Note: the PDK is modified. The flow below ran on ASAP7 with modified .lib files, in which the cells' delays, pin capacitances and power were randomly rescaled. The results are therefore not those of the original ASAP7. The other PDK files (.lef, .gds, wire RC) are unchanged.

==> config.mk <==
export PLATFORM = asap7
export DESIGN_NAME = mem_access_sequencer
export DESIGN_NICKNAME = d
export VERILOG_FILES = /design/src/rtl/mem_access_sequencer.sv
export SDC_FILE = /design/constraint.sdc
export NUM_CORES = 1
export LEC_CHECK = 0
export ABC_CLOCK_PERIOD_IN_PS = 390
export BUFFER_PORTS_ARGS = -buffer_cell BUFx2_ASAP7_75t_R
export CAP_MARGIN = 20
export CORE_MARGIN = 2
export CORE_UTILIZATION = 47
export CORNER = WC
export CTS_CLUSTER_DIAMETER = 5
export DETAILED_ROUTE_END_ITERATION = 6
export PLACE_DENSITY = 0.77
export SKIP_CTS_REPAIR_TIMING = 1
export SKIP_LAST_GASP = 1
export SLEW_MARGIN = 20
export SYNTH_ARGS = -nofsm -noshare
export SYNTH_HDL_FRONTEND = slang
export SYNTH_SLANG_ARGS = --single-unit
export WC_NLDM_LIB_FILES = /design/modified/asap7sc7p5t_AO_RVT_SS_nldm_211120.lib /design/modified/asap7sc7p5t_INVBUF_RVT_SS_nldm_220122.lib /design/modified/asap7sc7p5t_OA_RVT_SS_nldm_211120.lib /design/modified/asap7sc7p5t_SIMPLE_RVT_SS_nldm_211120.lib /design/modified/asap7sc7p5t_SEQ_RVT_SS_nldm_220123.lib
==> constraint.sdc <==
# times in ps, capacitances in fF
create_clock -name clk -period 390 [get_ports clk]
set_input_delay 78 -clock clk [delete_from_list [all_inputs] [get_ports clk]]
set_output_delay 78 -clock clk [all_outputs]
set_load 2 [all_outputs]
==> src/rtl/mem_access_sequencer.sv <==
// MEM-stage access sequencer: drives a single-outstanding req/gnt/rvalid data bus
// for loads, byte-strobed stores and two-beat vector stores. Optional watchdog: MEM_TIMEOUT_EN.
module mem_access_sequencer #(
  parameter int unsigned VEC_STRIDE     = 4,
  parameter int unsigned TIMEOUT_CYCLES = 255
) (
  input  logic        clk,
  input  logic        rst_n,
  input  logic        MemToRegM,
  input  logic [3:0]  MemWriteM,
  input  logic        MemWriteVecM,
  input  logic [31:0] AluOutM,
  input  logic [31:0] StoreDataM,
  input  logic [63:0] VecRegWriteData,
  output logic        bus_req,
  output logic        bus_we,
  output logic [31:0] bus_addr,
  output logic [31:0] bus_wdata,
  output logic [3:0]  bus_wstrb,
  input  logic        bus_gnt,
  input  logic        bus_rvalid,
  input  logic [31:0] bus_rdata,
  output logic [31:0] LoadDataM,
  output logic        stall_mem,
  output logic        flush_wb,
  output logic        busy,
  output logic        err
);

  typedef enum logic [2:0] {IDLE, REQ0, RSP0, REQ1, RSP1, DONE} state_t;
  typedef enum logic [1:0] {K_LOAD, K_STORE, K_VEC} kind_t;

  state_t state;
  kind_t  kind;
  logic   acc;

  assign acc = MemToRegM | (|MemWriteM) | MemWriteVecM;

`ifdef MEM_TIMEOUT_EN
  localparam int CW = (TIMEOUT_CYCLES > 255) ? $clog2(TIMEOUT_CYCLES + 1) : 8;
  logic [CW-1:0] wd_cnt;
  logic          timeout;

  // Fires on the cycle the count would reach the limit, so DONE follows exactly
  // TIMEOUT_CYCLES response-wait cycles.
  assign timeout = (wd_cnt == CW'(TIMEOUT_CYCLES - 1));
`else
  assign err = 1'b0;
`endif

  // NOTE: sequential state uses non-blocking assignments only, so every register
  // samples the pre-edge value of every other register regardless of statement order.
  always_ff @(posedge clk or negedge rst_n) begin
    if (!rst_n) begin
      state     <= IDLE;
      kind      <= K_LOAD;
      bus_req   <= 1'b0;
      bus_we    <= 1'b0;
      bus_addr  <= '0;
      bus_wdata <= '0;
      bus_wstrb <= '0;
      LoadDataM <= '0;
`ifdef MEM_TIMEOUT_EN
      err       <= 1'b0;
      wd_cnt    <= '0;
`endif
    end else begin
`ifdef MEM_TIMEOUT_EN
      err <= 1'b0;
`endif
      case (state)
        IDLE: begin
          if (acc) begin
            bus_req  <= 1'b1;
            bus_addr <= AluOutM;
            state    <= REQ0;
            if (MemWriteVecM) begin
              kind      <= K_VEC;
              bus_we    <= 1'b1;
              bus_wdata <= VecRegWriteData[31:0];
              bus_wstrb <= 4'hF;
            end else if (|MemWriteM) begin
              kind      <= K_STORE;
              bus_we    <= 1'b1;
              bus_wdata <= StoreDataM;
              bus_wstrb <= MemWriteM;
            end else begin
              kind      <= K_LOAD;
              bus_we    <= 1'b0;
              bus_wstrb <= 4'h0;
            end
          end
        end

        REQ0, REQ1: begin
          if (bus_gnt) begin
            bus_req <= 1'b0;
            state   <= (state == REQ0) ? RSP0 : RSP1;
`ifdef MEM_TIMEOUT_EN
            wd_cnt  <= '0;
`endif
          end
        end

        RSP0, RSP1: begin
          if (bus_rvalid) begin
            if (kind == K_LOAD) LoadDataM <= bus_rdata;
            if (state == RSP0 && kind == K_VEC) begin
              bus_addr  <= AluOutM + 32'(VEC_STRIDE);
              bus_wdata <= VecRegWriteData[63:32];
              bus_req   <= 1'b1;
              state     <= REQ1;
            end else begin
              state <= DONE;
            end
          end
`ifdef MEM_TIMEOUT_EN
          else if (timeout) begin
            state <= DONE;
            err   <= 1'b1;
            if (kind == K_LOAD) LoadDataM <= '0;
          end else begin
            wd_cnt <= wd_cnt + 1'b1;
          end
`endif
        end

        DONE:    state <= IDLE;
        default: state <= IDLE;
      endcase
    end
  end

  // Gated by rst_n so a reset drops the stall at once even while EX/MEM still holds an access.
  assign stall_mem = rst_n & (((state == IDLE) && acc) ||
                              (state inside {REQ0, RSP0, REQ1, RSP1}));
  assign flush_wb  = stall_mem;
  assign busy      = (state != IDLE);

endmodule

==> asap7_excerpts/config.mk <==
# From asap7/config.mk (excerpt)
# A value set with ?= is a default, which the design's own settings replace.
export DONT_USE_CELLS          = *x1p*_ASAP7* *xp*_ASAP7*
export DONT_USE_CELLS          += SDF* ICG*
export IO_PLACER_H             ?= M4
export IO_PLACER_V             ?= M5
export PLACE_DENSITY ?= 0.60
export MIN_ROUTING_LAYER       ?= M2
export MIN_CLK_ROUTING_LAYER   ?= M4
export MAX_ROUTING_LAYER       ?= M7
==> asap7_excerpts/tech.lef <==
# From asap7/lef/asap7_tech_1x_201209.lef (excerpt)
LAYER M1
  TYPE ROUTING ;
  DIRECTION VERTICAL ;
  PITCH 0.036 ;
  WIDTH 0.018 ;
END M1
LAYER M2
  TYPE ROUTING ;
  DIRECTION HORIZONTAL ;
  WIDTH 0.018 ;
  PITCH 0.045 0.036 ;
END M2
LAYER M3
  TYPE ROUTING ;
  DIRECTION VERTICAL ;
  PITCH 0.036 ;
  WIDTH 0.018 ;
END M3
LAYER M4
  TYPE ROUTING ;
  DIRECTION HORIZONTAL ;
  PITCH 0.048 ;
  WIDTH 0.024 ;
END M4
LAYER M5
  TYPE ROUTING ;
  DIRECTION VERTICAL ;
  PITCH 0.048 ;
  WIDTH 0.024 ;
END M5
LAYER M6
  TYPE ROUTING ;
  DIRECTION HORIZONTAL ;
  PITCH 0.064 ;
  WIDTH 0.032 ;
END M6
LAYER M7
  TYPE ROUTING ;
  DIRECTION VERTICAL ;
  PITCH 0.064 ;
  WIDTH 0.032 ;
  TYPE ROUTING ;
  DIRECTION VERTICAL ;
END M7
# From asap7/lef/asap7sc7p5t_28_R_1x_220121a.lef (excerpt)
SITE asap7sc7p5t
  CLASS CORE ;
  SIZE 0.054 BY 0.270 ;
END asap7sc7p5t
==> asap7_excerpts/setRC.tcl <==
# From asap7/setRC.tcl (excerpt)
# kohm/um and fF/um, for estimates until the routed wires are extracted.
set_layer_rc -layer M2 -resistance 4.62311E-02 -capacitance 1.84542E-01
set_layer_rc -layer M3 -resistance 3.63251E-02 -capacitance 1.53955E-01
set_layer_rc -layer M4 -resistance 2.03083E-02 -capacitance 1.89434E-01
set_layer_rc -layer M5 -resistance 1.93005E-02 -capacitance 1.71593E-01
set_layer_rc -layer M6 -resistance 1.18619E-02 -capacitance 1.76146E-01
set_layer_rc -layer M7 -resistance 1.25311E-02 -capacitance 1.47030E-01
set_wire_rc -signal -resistance 3.23151E-02 -capacitance 1.73323E-01
set_wire_rc -clock -resistance 5.13971E-02 -capacitance 1.44549E-01
==> asap7_excerpts/modified/cells.lib <==
/* modified .lib: these are not the original PDK's values */
/* An excerpt, not the whole library; the values are the modified ones that the flow read. Cells:
   for some kinds of gate, the type with the most instances after synthesis (run 1). Some cells of
   the worst setup path after layout (run 1) are included. Delay tables are given for some arcs of
   that path, cut to the rows and columns near its slews and loads. Where several tables fit an
   arc's edges, the slowest sets its delay; tables that set no delay on this path are left out. The
   other tables are samples, cut to their first index points. Units and nominal conditions, the same
   in each file, are given once. Other cells, attributes and tables are omitted. */
/* /design/modified/asap7sc7p5t_AO_RVT_SS_nldm_211120.lib (modified) */
library (asap7sc7p5t_AO_RVT_SS_nldm_211120) {
  delay_model : table_lookup;
  capacitive_load_unit (1,ff);
  leakage_power_unit : "1pW";
  time_unit : "1ps";
  voltage_unit : "1V";
  nom_voltage : 0.63;
  lu_table_template (delay_template_7x7_x1) {
    variable_1 : input_net_transition;
    variable_2 : total_output_net_capacitance;
  }
  power_lut_template (power_template_7x7_x1) {
    variable_1 : input_transition_time;
    variable_2 : total_output_net_capacitance;
  }
  cell (AO21x1_ASAP7_75t_R) {
    area : 0.08748;
    leakage_power () {
      value : 1691.3;
    }
    pin (Y) {
      direction : output;
      function : "(A1 * A2) + (B)";
      timing () {
        related_pin : "B";
        timing_sense : positive_unate;
        timing_type : combinational;
        when : "(!A1 * A2)";
        cell_rise (delay_template_7x7_x1) {
          index_1 ("10, 20");
          index_2 ("0.72, 1.44");
          values ( \
            "14.8223, 18.2223", \
            "17.2525, 20.6495" \
          );
        }
      }
      internal_power () {
        related_pin : "B";
        when : "(!A1 * !A2)";
        rise_power (power_template_7x7_x1) {
          index_1 ("5, 10, 20");
          index_2 ("0.72, 1.44");
          values ( \
            "0.0866958, 0.0895398", \
            "0.0841845, 0.0871386", \
            "0.0795672, 0.082181" \
          );
        }
      }
    }
    pin (A1) {
      direction : input;
      capacitance : 0.586537;
    }
    pin (A2) {
      direction : input;
      capacitance : 0.602207;
    }
    pin (B) {
      direction : input;
      capacitance : 0.603221;
    }
  }
}
/* /design/modified/asap7sc7p5t_INVBUF_RVT_SS_nldm_220122.lib (modified) */
library (asap7sc7p5t_INVBUF_RVT_SS_nldm_211120) {
  lu_table_template (delay_template_7x7_x1) {
    variable_1 : input_net_transition;
    variable_2 : total_output_net_capacitance;
  }
  cell (BUFx2_ASAP7_75t_R) {
    area : 0.0729;
    leakage_power () {
      value : 2753.41;
    }
    pin (Y) {
      direction : output;
      function : "A";
    }
    pin (A) {
      direction : input;
      capacitance : 0.45585;
    }
  }
  cell (BUFx6f_ASAP7_75t_R) {
    area : 0.1458;
    pin (Y) {
      direction : output;
      function : "A";
      timing () {
        related_pin : "A";
        timing_sense : positive_unate;
        timing_type : combinational;
        cell_rise (delay_template_7x7_x1) {
          index_1 ("5, 10");
          index_2 ("2.88, 5.76");
          values ( \
            "15.4001, 18.241", \
            "16.8266, 19.7158" \
          );
        }
      }
    }
    pin (A) {
      direction : input;
      capacitance : 1.00732;
    }
  }
  cell (INVx1_ASAP7_75t_R) {
    area : 0.04374;
    leakage_power () {
      value : 961.735;
    }
    pin (Y) {
      direction : output;
      function : "!A";
    }
    pin (A) {
      direction : input;
      capacitance : 0.682944;
    }
  }
  cell (INVx4_ASAP7_75t_R) {
    area : 0.08748;
    pin (Y) {
      direction : output;
      function : "!A";
      timing () {
        related_pin : "A";
        timing_sense : negative_unate;
        timing_type : combinational;
        cell_rise (delay_template_7x7_x1) {
          index_1 ("5, 10");
          index_2 ("2.88, 5.76");
          values ( \
            "6.97584, 10.5632", \
            "8.33887, 11.8535" \
          );
        }
      }
    }
    pin (A) {
      direction : input;
      capacitance : 2.56171;
    }
  }
}
/* /design/modified/asap7sc7p5t_OA_RVT_SS_nldm_211120.lib (modified) */
library (asap7sc7p5t_OA_RVT_SS_nldm_211120) {
  lu_table_template (delay_template_7x7_x1) {
    variable_1 : input_net_transition;
    variable_2 : total_output_net_capacitance;
  }
  power_lut_template (power_template_7x7_x1) {
    variable_1 : input_transition_time;
    variable_2 : total_output_net_capacitance;
  }
  cell (OA21x2_ASAP7_75t_R) {
    area : 0.10206;
    leakage_power () {
      value : 2645.42;
    }
    pin (Y) {
      direction : output;
      function : "(A1 * B) + (A2 * B)";
      internal_power () {
        related_pin : "B";
        when : "(!A1 * A2)";
        rise_power (power_template_7x7_x1) {
          index_1 ("5, 10, 20");
          index_2 ("1.44, 2.88");
          values ( \
            "0.163808, 0.171004", \
            "0.161516, 0.168459", \
            "0.157645, 0.163932" \
          );
        }
      }
    }
    pin (A1) {
      direction : input;
      capacitance : 0.584826;
    }
    pin (A2) {
      direction : input;
      capacitance : 0.618933;
    }
    pin (B) {
      direction : input;
      capacitance : 0.606033;
    }
  }
  cell (OA33x2_ASAP7_75t_R) {
    area : 0.1458;
    pin (Y) {
      direction : output;
      function : "(A1 * B1) + (A1 * B2) + (A1 * B3) + (A2 * B1) + (A2 * B2) + (A2 * B3) + (A3 * B1) + (A3 * B2) + (A3 * B3)";
      timing () {
        related_pin : "A2";
        timing_sense : positive_unate;
        timing_type : combinational;
        when : "(!A1 * !A3 * B1 * !B2 * !B3)";
        cell_rise (delay_template_7x7_x1) {
          index_1 ("5, 10, 20");
          index_2 ("5.76, 11.52");
          values ( \
            "43.7814, 59.706", \
            "45.0602, 60.9852", \
            "47.3302, 63.2601" \
          );
        }
      }
    }
    pin (A1) {
      direction : input;
      capacitance : 0.542036;
    }
    pin (A2) {
      direction : input;
      capacitance : 0.509903;
    }
    pin (A3) {
      direction : input;
      capacitance : 0.58026;
    }
    pin (B1) {
      direction : input;
      capacitance : 0.578361;
    }
    pin (B2) {
      direction : input;
      capacitance : 0.555872;
    }
    pin (B3) {
      direction : input;
      capacitance : 0.619338;
    }
  }
}
/* /design/modified/asap7sc7p5t_SIMPLE_RVT_SS_nldm_211120.lib (modified) */
library (asap7sc7p5t_SIMPLE_RVT_SS_nldm_211120) {
  lu_table_template (delay_template_7x7_x1) {
    variable_1 : input_net_transition;
    variable_2 : total_output_net_capacitance;
  }
  cell (AND2x2_ASAP7_75t_R) {
    area : 0.08748;
    leakage_power () {
      value : 2077.78;
    }
    pin (Y) {
      direction : output;
      function : "(A * B)";
    }
    pin (A) {
      direction : input;
      capacitance : 0.474346;
    }
    pin (B) {
      direction : input;
      capacitance : 0.519811;
    }
  }
  cell (AND3x4_ASAP7_75t_R) {
    area : 0.20412;
    pin (Y) {
      direction : output;
      function : "(A * B * C)";
      timing () {
        related_pin : "C";
        timing_sense : positive_unate;
        timing_type : combinational;
        cell_fall (delay_template_7x7_x1) {
          index_1 ("20, 40, 80");
          index_2 ("2.88, 5.76, 11.52");
          values ( \
            "40.7756, 45.4821, 53.2163", \
            "47.3638, 52.0932, 59.8233", \
            "59.7472, 64.5094, 72.2252" \
          );
        }
      }
    }
    pin (A) {
      direction : input;
      capacitance : 0.98543;
    }
    pin (B) {
      direction : input;
      capacitance : 0.940898;
    }
    pin (C) {
      direction : input;
      capacitance : 0.974671;
    }
  }
  cell (NAND2x1_ASAP7_75t_R) {
    area : 0.08748;
    leakage_power () {
      value : 1336.07;
    }
    pin (Y) {
      direction : output;
      function : "(!A) + (!B)";
      timing () {
        related_pin : "A";
        timing_sense : negative_unate;
        timing_type : combinational;
        cell_rise (delay_template_7x7_x1) {
          index_1 ("5, 10");
          index_2 ("0.72, 1.44");
          values ( \
            "8.30291, 10.9357", \
            "9.21492, 11.8703" \
          );
        }
      }
    }
    pin (A) {
      direction : input;
      capacitance : 1.26711;
    }
    pin (B) {
      direction : input;
      capacitance : 1.26649;
    }
  }
  cell (NOR2x1_ASAP7_75t_R) {
    area : 0.08748;
    leakage_power () {
      value : 1744.76;
    }
    pin (Y) {
      direction : output;
      function : "(!A * !B)";
      timing () {
        related_pin : "A";
        timing_sense : negative_unate;
        timing_type : combinational;
        cell_rise (delay_template_7x7_x1) {
          index_1 ("5, 10, 20");
          index_2 ("0.72, 1.44, 2.88");
          values ( \
            "9.62184, 12.8304, 19.1775", \
            "10.748, 13.9804, 20.3536", \
            "12.6975, 15.954, 22.366" \
          );
        }
      }
    }
    pin (A) {
      direction : input;
      capacitance : 0.996617;
    }
    pin (B) {
      direction : input;
      capacitance : 1.01299;
    }
  }
  cell (OR3x1_ASAP7_75t_R) {
    area : 0.08748;
    leakage_power () {
      value : 1982.87;
    }
    pin (Y) {
      direction : output;
      function : "(A) + (B) + (C)";
      timing () {
        related_pin : "A";
        timing_sense : positive_unate;
        timing_type : combinational;
        cell_rise (delay_template_7x7_x1) {
          index_1 ("5, 10");
          index_2 ("0.72, 1.44");
          values ( \
            "11.743, 14.7179", \
            "12.8076, 15.7971" \
          );
        }
      }
    }
    pin (A) {
      direction : input;
      capacitance : 0.604097;
    }
    pin (B) {
      direction : input;
      capacitance : 0.561993;
    }
    pin (C) {
      direction : input;
      capacitance : 0.562566;
    }
  }
  cell (TIEHIx1_ASAP7_75t_R) {
    area : 0.04374;
    leakage_power () {
      value : 0.981812;
    }
    pin (H) {
      direction : output;
      function : "1";
    }
  }
  cell (XOR2x2_ASAP7_75t_R) {
    area : 0.16038;
    leakage_power () {
      value : 3489.02;
    }
    pin (Y) {
      direction : output;
      function : "(A * !B) + (!A * B)";
      timing () {
        related_pin : "A";
        timing_sense : positive_unate;
        timing_type : combinational;
        when : "!B";
        cell_rise (delay_template_7x7_x1) {
          index_1 ("5, 10");
          index_2 ("1.44, 2.88, 5.76");
          values ( \
            "19.7619, 23.4146, 29.7082", \
            "20.6333, 24.2782, 30.5673" \
          );
        }
      }
    }
    pin (A) {
      direction : input;
      capacitance : 0.813365;
    }
    pin (B) {
      direction : input;
      capacitance : 0.86511;
    }
  }
}
/* /design/modified/asap7sc7p5t_SEQ_RVT_SS_nldm_220123.lib (modified) */
library (asap7sc7p5t_SEQ_RVT_SS_nldm_220123) {
  lu_table_template (delay_template_7x7) {
    variable_1 : input_net_transition;
    variable_2 : total_output_net_capacitance;
  }
  power_lut_template (passive_power_template_7x1) {
    variable_1 : input_transition_time;
  }
  cell (DFFASRHQNx1_ASAP7_75t_R) {
    area : 0.37908;
    leakage_power () {
      value : 5966.54;
    }
    pin (QN) {
      direction : output;
      function : "IQN";
      timing () {
        related_pin : "CLK";
        timing_sense : non_unate;
        timing_type : rising_edge;
        cell_fall (delay_template_7x7) {
          index_1 ("20, 40, 80");
          index_2 ("2.88, 5.76");
          values ( \
            "94.1124, 111.781", \
            "100.058, 117.715", \
            "109.564, 127.239" \
          );
        }
      }
    }
    pin (CLK) {
      direction : input;
      capacitance : 0.429642;
      internal_power () {
        when : "(!D * !RESETN * !SETN * !QN)";
        rise_power (passive_power_template_7x1) {
          index_1 ("5, 10");
          values ( \
            "0.216513, 0.21491" \
          );
        }
      }
    }
    pin (D) {
      direction : input;
      capacitance : 0.522533;
    }
    pin (RESETN) {
      direction : input;
      capacitance : 0.696985;
    }
    pin (SETN) {
      direction : input;
      capacitance : 1.01615;
    }
    ff (IQN,IQNN) {
      clear : "!SETN";
      clocked_on : "CLK";
      next_state : "!D";
      preset : "!RESETN";
    }
  }
}
The following results are with the modified .lib, not the original.
# Use of the excerpt's cells after synthesis (run 1)
[synth_cells_by_type] cell="INVx1" n=111 area_um2=4.855
[synth_cells_by_type] cell="DFFASRHQNx1" n=107 area_um2=40.562
[synth_cells_by_type] cell="AO21x1" n=73 area_um2=6.386
[synth_cells_by_type] cell="OA21x2" n=67 area_um2=6.838
[synth_cells_by_type] cell="NOR2x1" n=65 area_um2=5.686
[synth_cells_by_type] cell="AND2x2" n=45 area_um2=3.937
[synth_cells_by_type] cell="NAND2x1" n=30 area_um2=2.624
[synth_cells_by_type] cell="BUFx2" n=24 area_um2=1.750
[synth_cells_by_type] cell="XOR2x2" n=18 area_um2=2.887
[synth_cells_by_type] cell="OR3x1" n=6 area_um2=0.525
[synth_cells_by_type] cell="BUFx6f" n=5 area_um2=0.729
[synth_cells_by_type] cell="AND3x4" n=1 area_um2=0.204
[synth_cells_by_type] cell="OA33x2" n=1 area_um2=0.146
[synth_cells_by_type] cell="INVx4" n=1 area_um2=0.087
[synth_cells_by_type] cell="TIEHIx1" n=1 area_um2=0.044
[synth_cells_by_type] cell="types not in the excerpt (23)" n=127 area_um2=15.951
[synth_cells_by_type] cell="total" n=682 area_um2=93.210

# Worst setup path after layout (run 1), arc by arc
# With extracted wires. A load is pins plus wire; the timer also models wire resistance, so a delay can differ from the table's value at that load.
[layout_path_start] path_kind="reg2reg" launch_clk_at_ps=69.3
[layout_path_arcs] cell="DFFASRHQNx1" pins="CLK to QN" edges="rise to fall" input_wire_delay_ps=0.0 in_slew_ps=33.7 fanout=4 load_cap_fF=3.33 arc_delay_ps=100.9 out_arrival_ps=170.1
[layout_path_arcs] cell="AND3x4" pins="C to Y" edges="fall to fall" input_wire_delay_ps=0.2 in_slew_ps=56.0 fanout=2 load_cap_fF=2.63 arc_delay_ps=51.8 out_arrival_ps=222.2
[layout_path_arcs] cell="BUFx6f" pins="A to Y" edges="fall to fall" input_wire_delay_ps=0.3 in_slew_ps=16.3 fanout=1 load_cap_fF=2.72 arc_delay_ps=20.4 out_arrival_ps=242.9
[layout_path_arcs] cell="INVx4" pins="A to Y" edges="fall to rise" input_wire_delay_ps=0.2 in_slew_ps=9.0 fanout=3 load_cap_fF=2.76 arc_delay_ps=7.8 out_arrival_ps=251.0
[layout_path_arcs] cell="BUFx6f" pins="A to Y" edges="rise to rise" input_wire_delay_ps=0.2 in_slew_ps=9.8 fanout=2 load_cap_fF=1.28 arc_delay_ps=15.1 out_arrival_ps=266.3
[layout_path_arcs] cell="OA33x2" pins="A2 to Y" edges="rise to rise" input_wire_delay_ps=0.1 in_slew_ps=7.1 fanout=5 load_cap_fF=6.85 arc_delay_ps=46.6 out_arrival_ps=313.0
[layout_path_arcs] cell="AND3x2" pins="B to Y" edges="rise to rise" input_wire_delay_ps=1.3 in_slew_ps=49.9 fanout=12 load_cap_fF=11.50 arc_delay_ps=77.1 out_arrival_ps=391.5
[layout_path_arcs] cell="AND2x2" pins="B to Y" edges="rise to rise" input_wire_delay_ps=1.6 in_slew_ps=84.1 fanout=1 load_cap_fF=0.64 arc_delay_ps=40.3 out_arrival_ps=433.4
[layout_path_arcs] cell="AO21x1" pins="B to Y" edges="rise to rise" input_wire_delay_ps=0.0 in_slew_ps=13.5 fanout=1 load_cap_fF=0.59 arc_delay_ps=15.1 out_arrival_ps=448.5
[layout_path_end] t_arrival_ps=448.5 required_time_ps=436.1 path_slack_ps=-12.4

The following results are with the modified .lib, not the original.
==> flow_metrics.tcl, run 1 <==
set metrics [dict create \
    holdWs_ps 12.5 \
    netlist-cell-type-count 38 \
    overflow 0 \
    grt_pass1_wl_mm 3.88 \
    gr-usage-all-layers_pct 9.31 \
    async_flop_share_pct 100 \
    fin_area_um2 123 \
    synth_top_area_share_pct 43.5 \
    coreArea_um2 193 \
    min_path_type "in2async" \
    rr_endpoint "bus_addr[1]" \
    hpwl_mm 2.11 \
    powerDensity_nw_per_um2 13400 \
    netlist_top_cells_area "DFFASRHQNx1 44%, OA21x2 7.3%, AO21x1 6.9%" \
    ant_nets 0 \
    setup_ws_ps -12.4 \
    cp-endpoint "bus_addr[1]" \
    yosysWarnings 1 \
    vias_per_cell 6.64 \
    dieWidth_um 18.1 \
    cts-root-buf "BUFx4" \
    startpoint "state[0]" \
    path_max_fanout 12 \
    clk_pin_slew_ps 36 \
    nFillCells 1101 \
    endpoint_kind "register" \
    dr.pass1.iters 4 \
    grt_setup_unrepaired "yes" \
    seq_area_um2 40.6 \
    required_ps 436 \
    grt_max_degree 51 \
    drtIter0Drc 208 \
    fin_worst_skew_ps 4.41 \
    num_rows 51 \
    ys_seq_elements 107 \
    chipHeight_um 18.1 \
    slew_violations 0 \
    finalWirelength_mm 2.66 \
    cap_viol_max_count 0 \
    r2r-start "state[0]" \
    start_util_pct 48.4 \
    cts.path.max_buffers 2 \
    htree_levels 3 \
    io_buffers 274 \
    syn_inst 682 \
    hold_viol_final 0 \
    criticalPathCategory "reg2reg" \
    start_kind "register" \
    syn_area_per_cell_um2 0.137 \
    cts_buffers 9 \
    slew_headroom_pct 42.1 \
    drcViolationCount 0 \
    violations "setup timing" \
    tightestPinTransition_ps 185 \
    utilization_pct 63.8 \
    ir_drop_mv 4.46 \
    synth_top_area_cell "DFFASRHQNx1" \
    io_pins 276 \
    ys_seq_area_share_pct 43.5 \
    min_period_over_period_pct 103 \
    outcome "complete, but fails checks" \
    syn_to_final_growth_pct 31.8 \
    design.die.area_um2 327 \
    place_area_um2 120 \
    final_nets 1246 \
    finalSetupViolations 17 \
    fmax_mhz 2480 \
    synth_flop_cell "DFFASRHQNx1" \
    cts_tree "built" \
    worst_r2r_path_depth 8 \
    place_congestion 0.570 \
    placedCellCount 1152 \
    reg2reg_slack_ps -12 \
    clk_latency_ps 69 \
    routedWlPerCell_um 2.25 \
    grt_pass1_vias 7073 \
    diodes 0 \
    layout_min_cycle_time_ps 402 \
    multiInputGateArea_um2 43.1 \
    cellLeakagePower_nw 1540 \
    stdcell_count 1183 \
    vias 7850 \
    worstPathArrival_ps 449 \
    clkSinkCount 107 \
    drive_above_1_share_pct 45.1 \
    syn_area_um2 93.2 \
]
-- cells in the final DEF (no fill, tap or decap), types with 7 or more instances in the layout --
master       instances
XOR2x2              18
AND5x1              11
BUFx3               37
OA21x2              67
BUFx4               11
DFFASRHQNx1        107
INVx1              111
AND3x1              16
AO221x1             32
NOR2x1              65
NAND2x1             30
TIEHIx1            107
AND2x2              44
AND4x1              18
XNOR2x2              7
BUFx2              272
AO21x1              73
BUFx6f              11
-- layer usage --
metal / wire length (um) / up-vias / global-route usage, % / share of wire [%]
M1: - / 2937 / - / -
M2: 885 / 4044 / 20.0 / 33
M3: 1120 / 683 / 16.7 / 42
M4: 381 / 186 / 4.12 / 14
M5: 272 / 0 / 5.43 / 10
M6: 0 / 0 / 0 / 0
M7: 0 / - / 0 / 0
-- where the power goes --
group	switching, mW	internal (mW)
Clock	0.0855	0.0413
Combinational	0.472	0.484
Sequential	0.0974	0.460
-- state kept, by name, indices dropped and copies added (netlist names) --
signal,flops
bus_addr,32
LoadDataM,32
bus_wstrb,4
bus_wdata,32
bus_we,1
state,3
bus_req,1
kind,2
-- worst min path at each step --
stage | from | endpoint | slack [ps]
2_1_floorplan | rst_n | LoadDataM[0] | 54
3_3_place_gp | bus_addr[5] | bus_addr[5] | 70
3_5_place_dp | bus_addr[5] | bus_addr[5] | 72
4_1_cts | rst_n | bus_wdata[12] | -5
5_1_grt | rst_n | bus_wdata[12] | 6
6_report | rst_n | bus_wdata[12] | 12
-- worst max-delay path, cell delays in order (launching register included) --
cell and delay [ps]:
DFFASRHQNx1 101, AND3x4 52, BUFx6f 20, INVx4 8, BUFx6f 15, OA33x2 47, AND3x2 77, AND2x2 40
AO21x1 15
-- cells in the mapped netlist, drive strengths merged, types with 2 or more instances --
cell / count
OR2: 2
OR3: 6
AND5: 12
OAI21: 2
AND3: 18
AO21: 73
XNOR2: 7
OR4: 2
BUF: 46
OA31: 2
OA21: 67
AO32: 3
AOI21: 6
DFFASRHQN: 107
XOR2: 19
INV: 112
AO221: 32
NOR2: 65
NAND2: 30
AND4: 18
AND2: 45
-- final cells by class --
cell class | count | share of cell area (%)
Clock buffer | 10 | 0.843
Multi-Input combinational cell | 415 | 35.1
Clock inverter | 6 | 0.368
Sequential cell | 107 | 33.0
Timing Repair Buffer | 323 | 20.4
Tie cell | 108 | 3.85
Tap cell | 102 | 2.42
Inverter | 112 | 4.02
-- per-stage QoR --
step	setup slack, ps	power (mW)	TNS (ps)
2_1_floorplan	30.6	1.25	0
3_3_place_gp	27.0	1.48	0
3_5_place_dp	23.6	1.49	0
4_1_cts	-25.5	1.61	-50.5
5_1_grt	-22.5	1.71	-355
6_report	-12.4	1.64	-141
-- cells by family (layout without fill, tap and decap cells) --
logic type      Yosys count  count (layout)  synth area share [%]
flops                   107             107                  43.5
other cells               2             108                0.0939
buf+inv                 158             451                  10.2
compound gates          189             189                  21.6
xor+xnor                 26              26                  4.49
simple gates            200             200                  20.0
(Power assumes the default switching activity.)
==> run 2, diff against run 1 <==
- CORE_MARGIN: 2 -> default
- PLACE_DENSITY: 0.77 -> 0.79
The following results are with the modified .lib, not the original.
==> flow_metrics.tcl, run 2 (synthesized netlist as in run 1, its figures left out) <==
set metrics [dict create \
    fmax_mhz 2610 \
    syn_to_final_growth_pct 32.2 \
    min_period_over_period_pct 98.3 \
    finalWirelength_mm 2.38 \
    worstPathArrival_ps 305 \
    ant_nets 0 \
    path_max_fanout 5 \
    start_util_pct 48.2 \
    drive_above_1_share_pct 45.1 \
    finalSetupTns_ps 0 \
    cts.path.max_buffers 2 \
    min_path_type "in2async" \
    io_buffers 274 \
    vias 7740 \
    place_congestion 0.578 \
    clkPwrFrac_pct 8.9 \
    start_kind "register" \
    clk_latency_ps 70 \
    drtIter0Drc 174 \
    cts-root-buf "BUFx4" \
    switching_power_uw 650 \
    hpwl_mm 1.84 \
    finalSetupViolations 0 \
    p_total_mw 1.66 \
    dieWidth_um 16.1 \
    reg2reg_slack_ps 18 \
    powerDensity_nw_per_um2 13500 \
    final_common_cell "BUFx2" \
    seqPwrFrac_pct 33.6 \
    clkSinkCount 107 \
    layout_common_cells "272 x BUFx2, 111 x INVx1, 107 x DFFASRHQNx1, 107 x TIEHIx1, 73 x AO21x1" \
    hold_viol_final 0 \
    slowest_delay_ps 97 \
    coreArea_um2 193 \
    cap_viol_max_count 0 \
    overflow 0 \
    required_ps 312 \
    cellLeakagePower_nw 1560 \
    cp_cell_sequence "BUFx10 > AO21x1 > AND2x2 > OA21x2 > BUFx3" \
    p_sw_share_pct 39.2 \
    grt_pass1_vias 7284 \
    nFillCells 1091 \
    fin_worst_skew_ps 4.96 \
    num_rows 51 \
    slew_violations 0 \
    endpoint_kind "primary output" \
    p_int_mw 1.01 \
    grt_setup_unrepaired "yes" \
    drcViolationCount 0 \
    io_pins 276 \
    criticalPathCategory "reg2out" \
    grt_pass1_wl_mm 3.65 \
    grt_max_degree 57 \
    chipHeight_um 16.1 \
    outcome "finished, final reports clean" \
    tightestPinTransition_ps 195 \
    dr.pass1.iters 4 \
    ir_drop_mv 3.80 \
    diodes 0 \
    cts_buffers 9 \
    cts_tree "built" \
    clk_pin_slew_ps 35 \
    routedWlPerCell_um 2.01 \
    gr-usage-all-layers_pct 10.8 \
    pwr-share-comb_pct 57.4 \
    final_nets 1246 \
    vias_per_cell 6.54 \
    htree_levels 3 \
    slowest_stage "DFFASRHQNx1" \
    layout_min_cycle_time_ps 383 \
    top_regs "LoadDataM: 32 flops, bus_addr: 32 flops, bus_wdata: 32 flops" \
    slew_headroom_pct 39.2 \
    holdWs_ps 10.1 \
    design.die.area_um2 259 \
]
run 2: cell type report:
type	instances	area (um^2)	area share, %
clock buffer	12	1.59	1.29
tie	108	4.72	3.83
tap	102	2.97	2.41
timing repair buffer	323	25.1	20.4
inverter	112	4.94	4.01
sequential	107	40.6	32.9
multi-input combinational	415	43.0	34.9
clock inverter	4	0.321	0.260
run 2: critical path, delay by kind of cell, from the launching register on:
| kind | cells | cell delay, ps |
|---|---|---|
| buffers and inverters | 2 | 58 |
| DFF | 1 | 97 |
| AOI/OAI and AO/OA | 2 | 55 |
| and+or+nand+nor | 1 | 25 |
run 2: final timing paths:
check                               from            end  depth (start not counted)
max in group asynchronous          rst_n   LoadDataM[4]                          3
max reg2reg                     state[0]    bus_addr[1]                          7
max                             state[0]       flush_wb                          5
min in group clk           bus_rdata[24]  LoadDataM[24]                          2
min reg2reg                  bus_addr[5]    bus_addr[5]                          1
min                                rst_n  LoadDataM[20]                          2
run 2: power groups by stage:
stage | registers [mW] | clock network [mW] | logic, mW
floorplan | 0.551 | 0 | 0.704
global placement | 0.563 | 0 | 0.914
detailed placement | 0.565 | 0 | 0.922
CTS | 0.559 | 0.151 | 0.925
global route | 0.567 | 0.158 | 0.999
finish | 0.559 | 0.148 | 0.954
run 2: layer usage:
layer,GRT usage (%),wire length (um),vias to the layer above
M1,-,-,2937
M2,24.4,848,4023
M3,20.5,1090,605
M4,3.34,269,175
M5,5.25,174,0
M6,0,0,0
M7,0,0,-
run 2: through the flow:
stage	std cells	worst slack, ps	utilization, %	cell area, um^2
after floorplan	788	30.6	-	97.8
after global placement	1151	24.7	62.0	120
after detailed placement	1151	21.3	62.0	120
after CTS	1167	-15.5	63.0	122
after global routing	1183	-7.72	63.8	123
final	1183	6.59	63.8	123
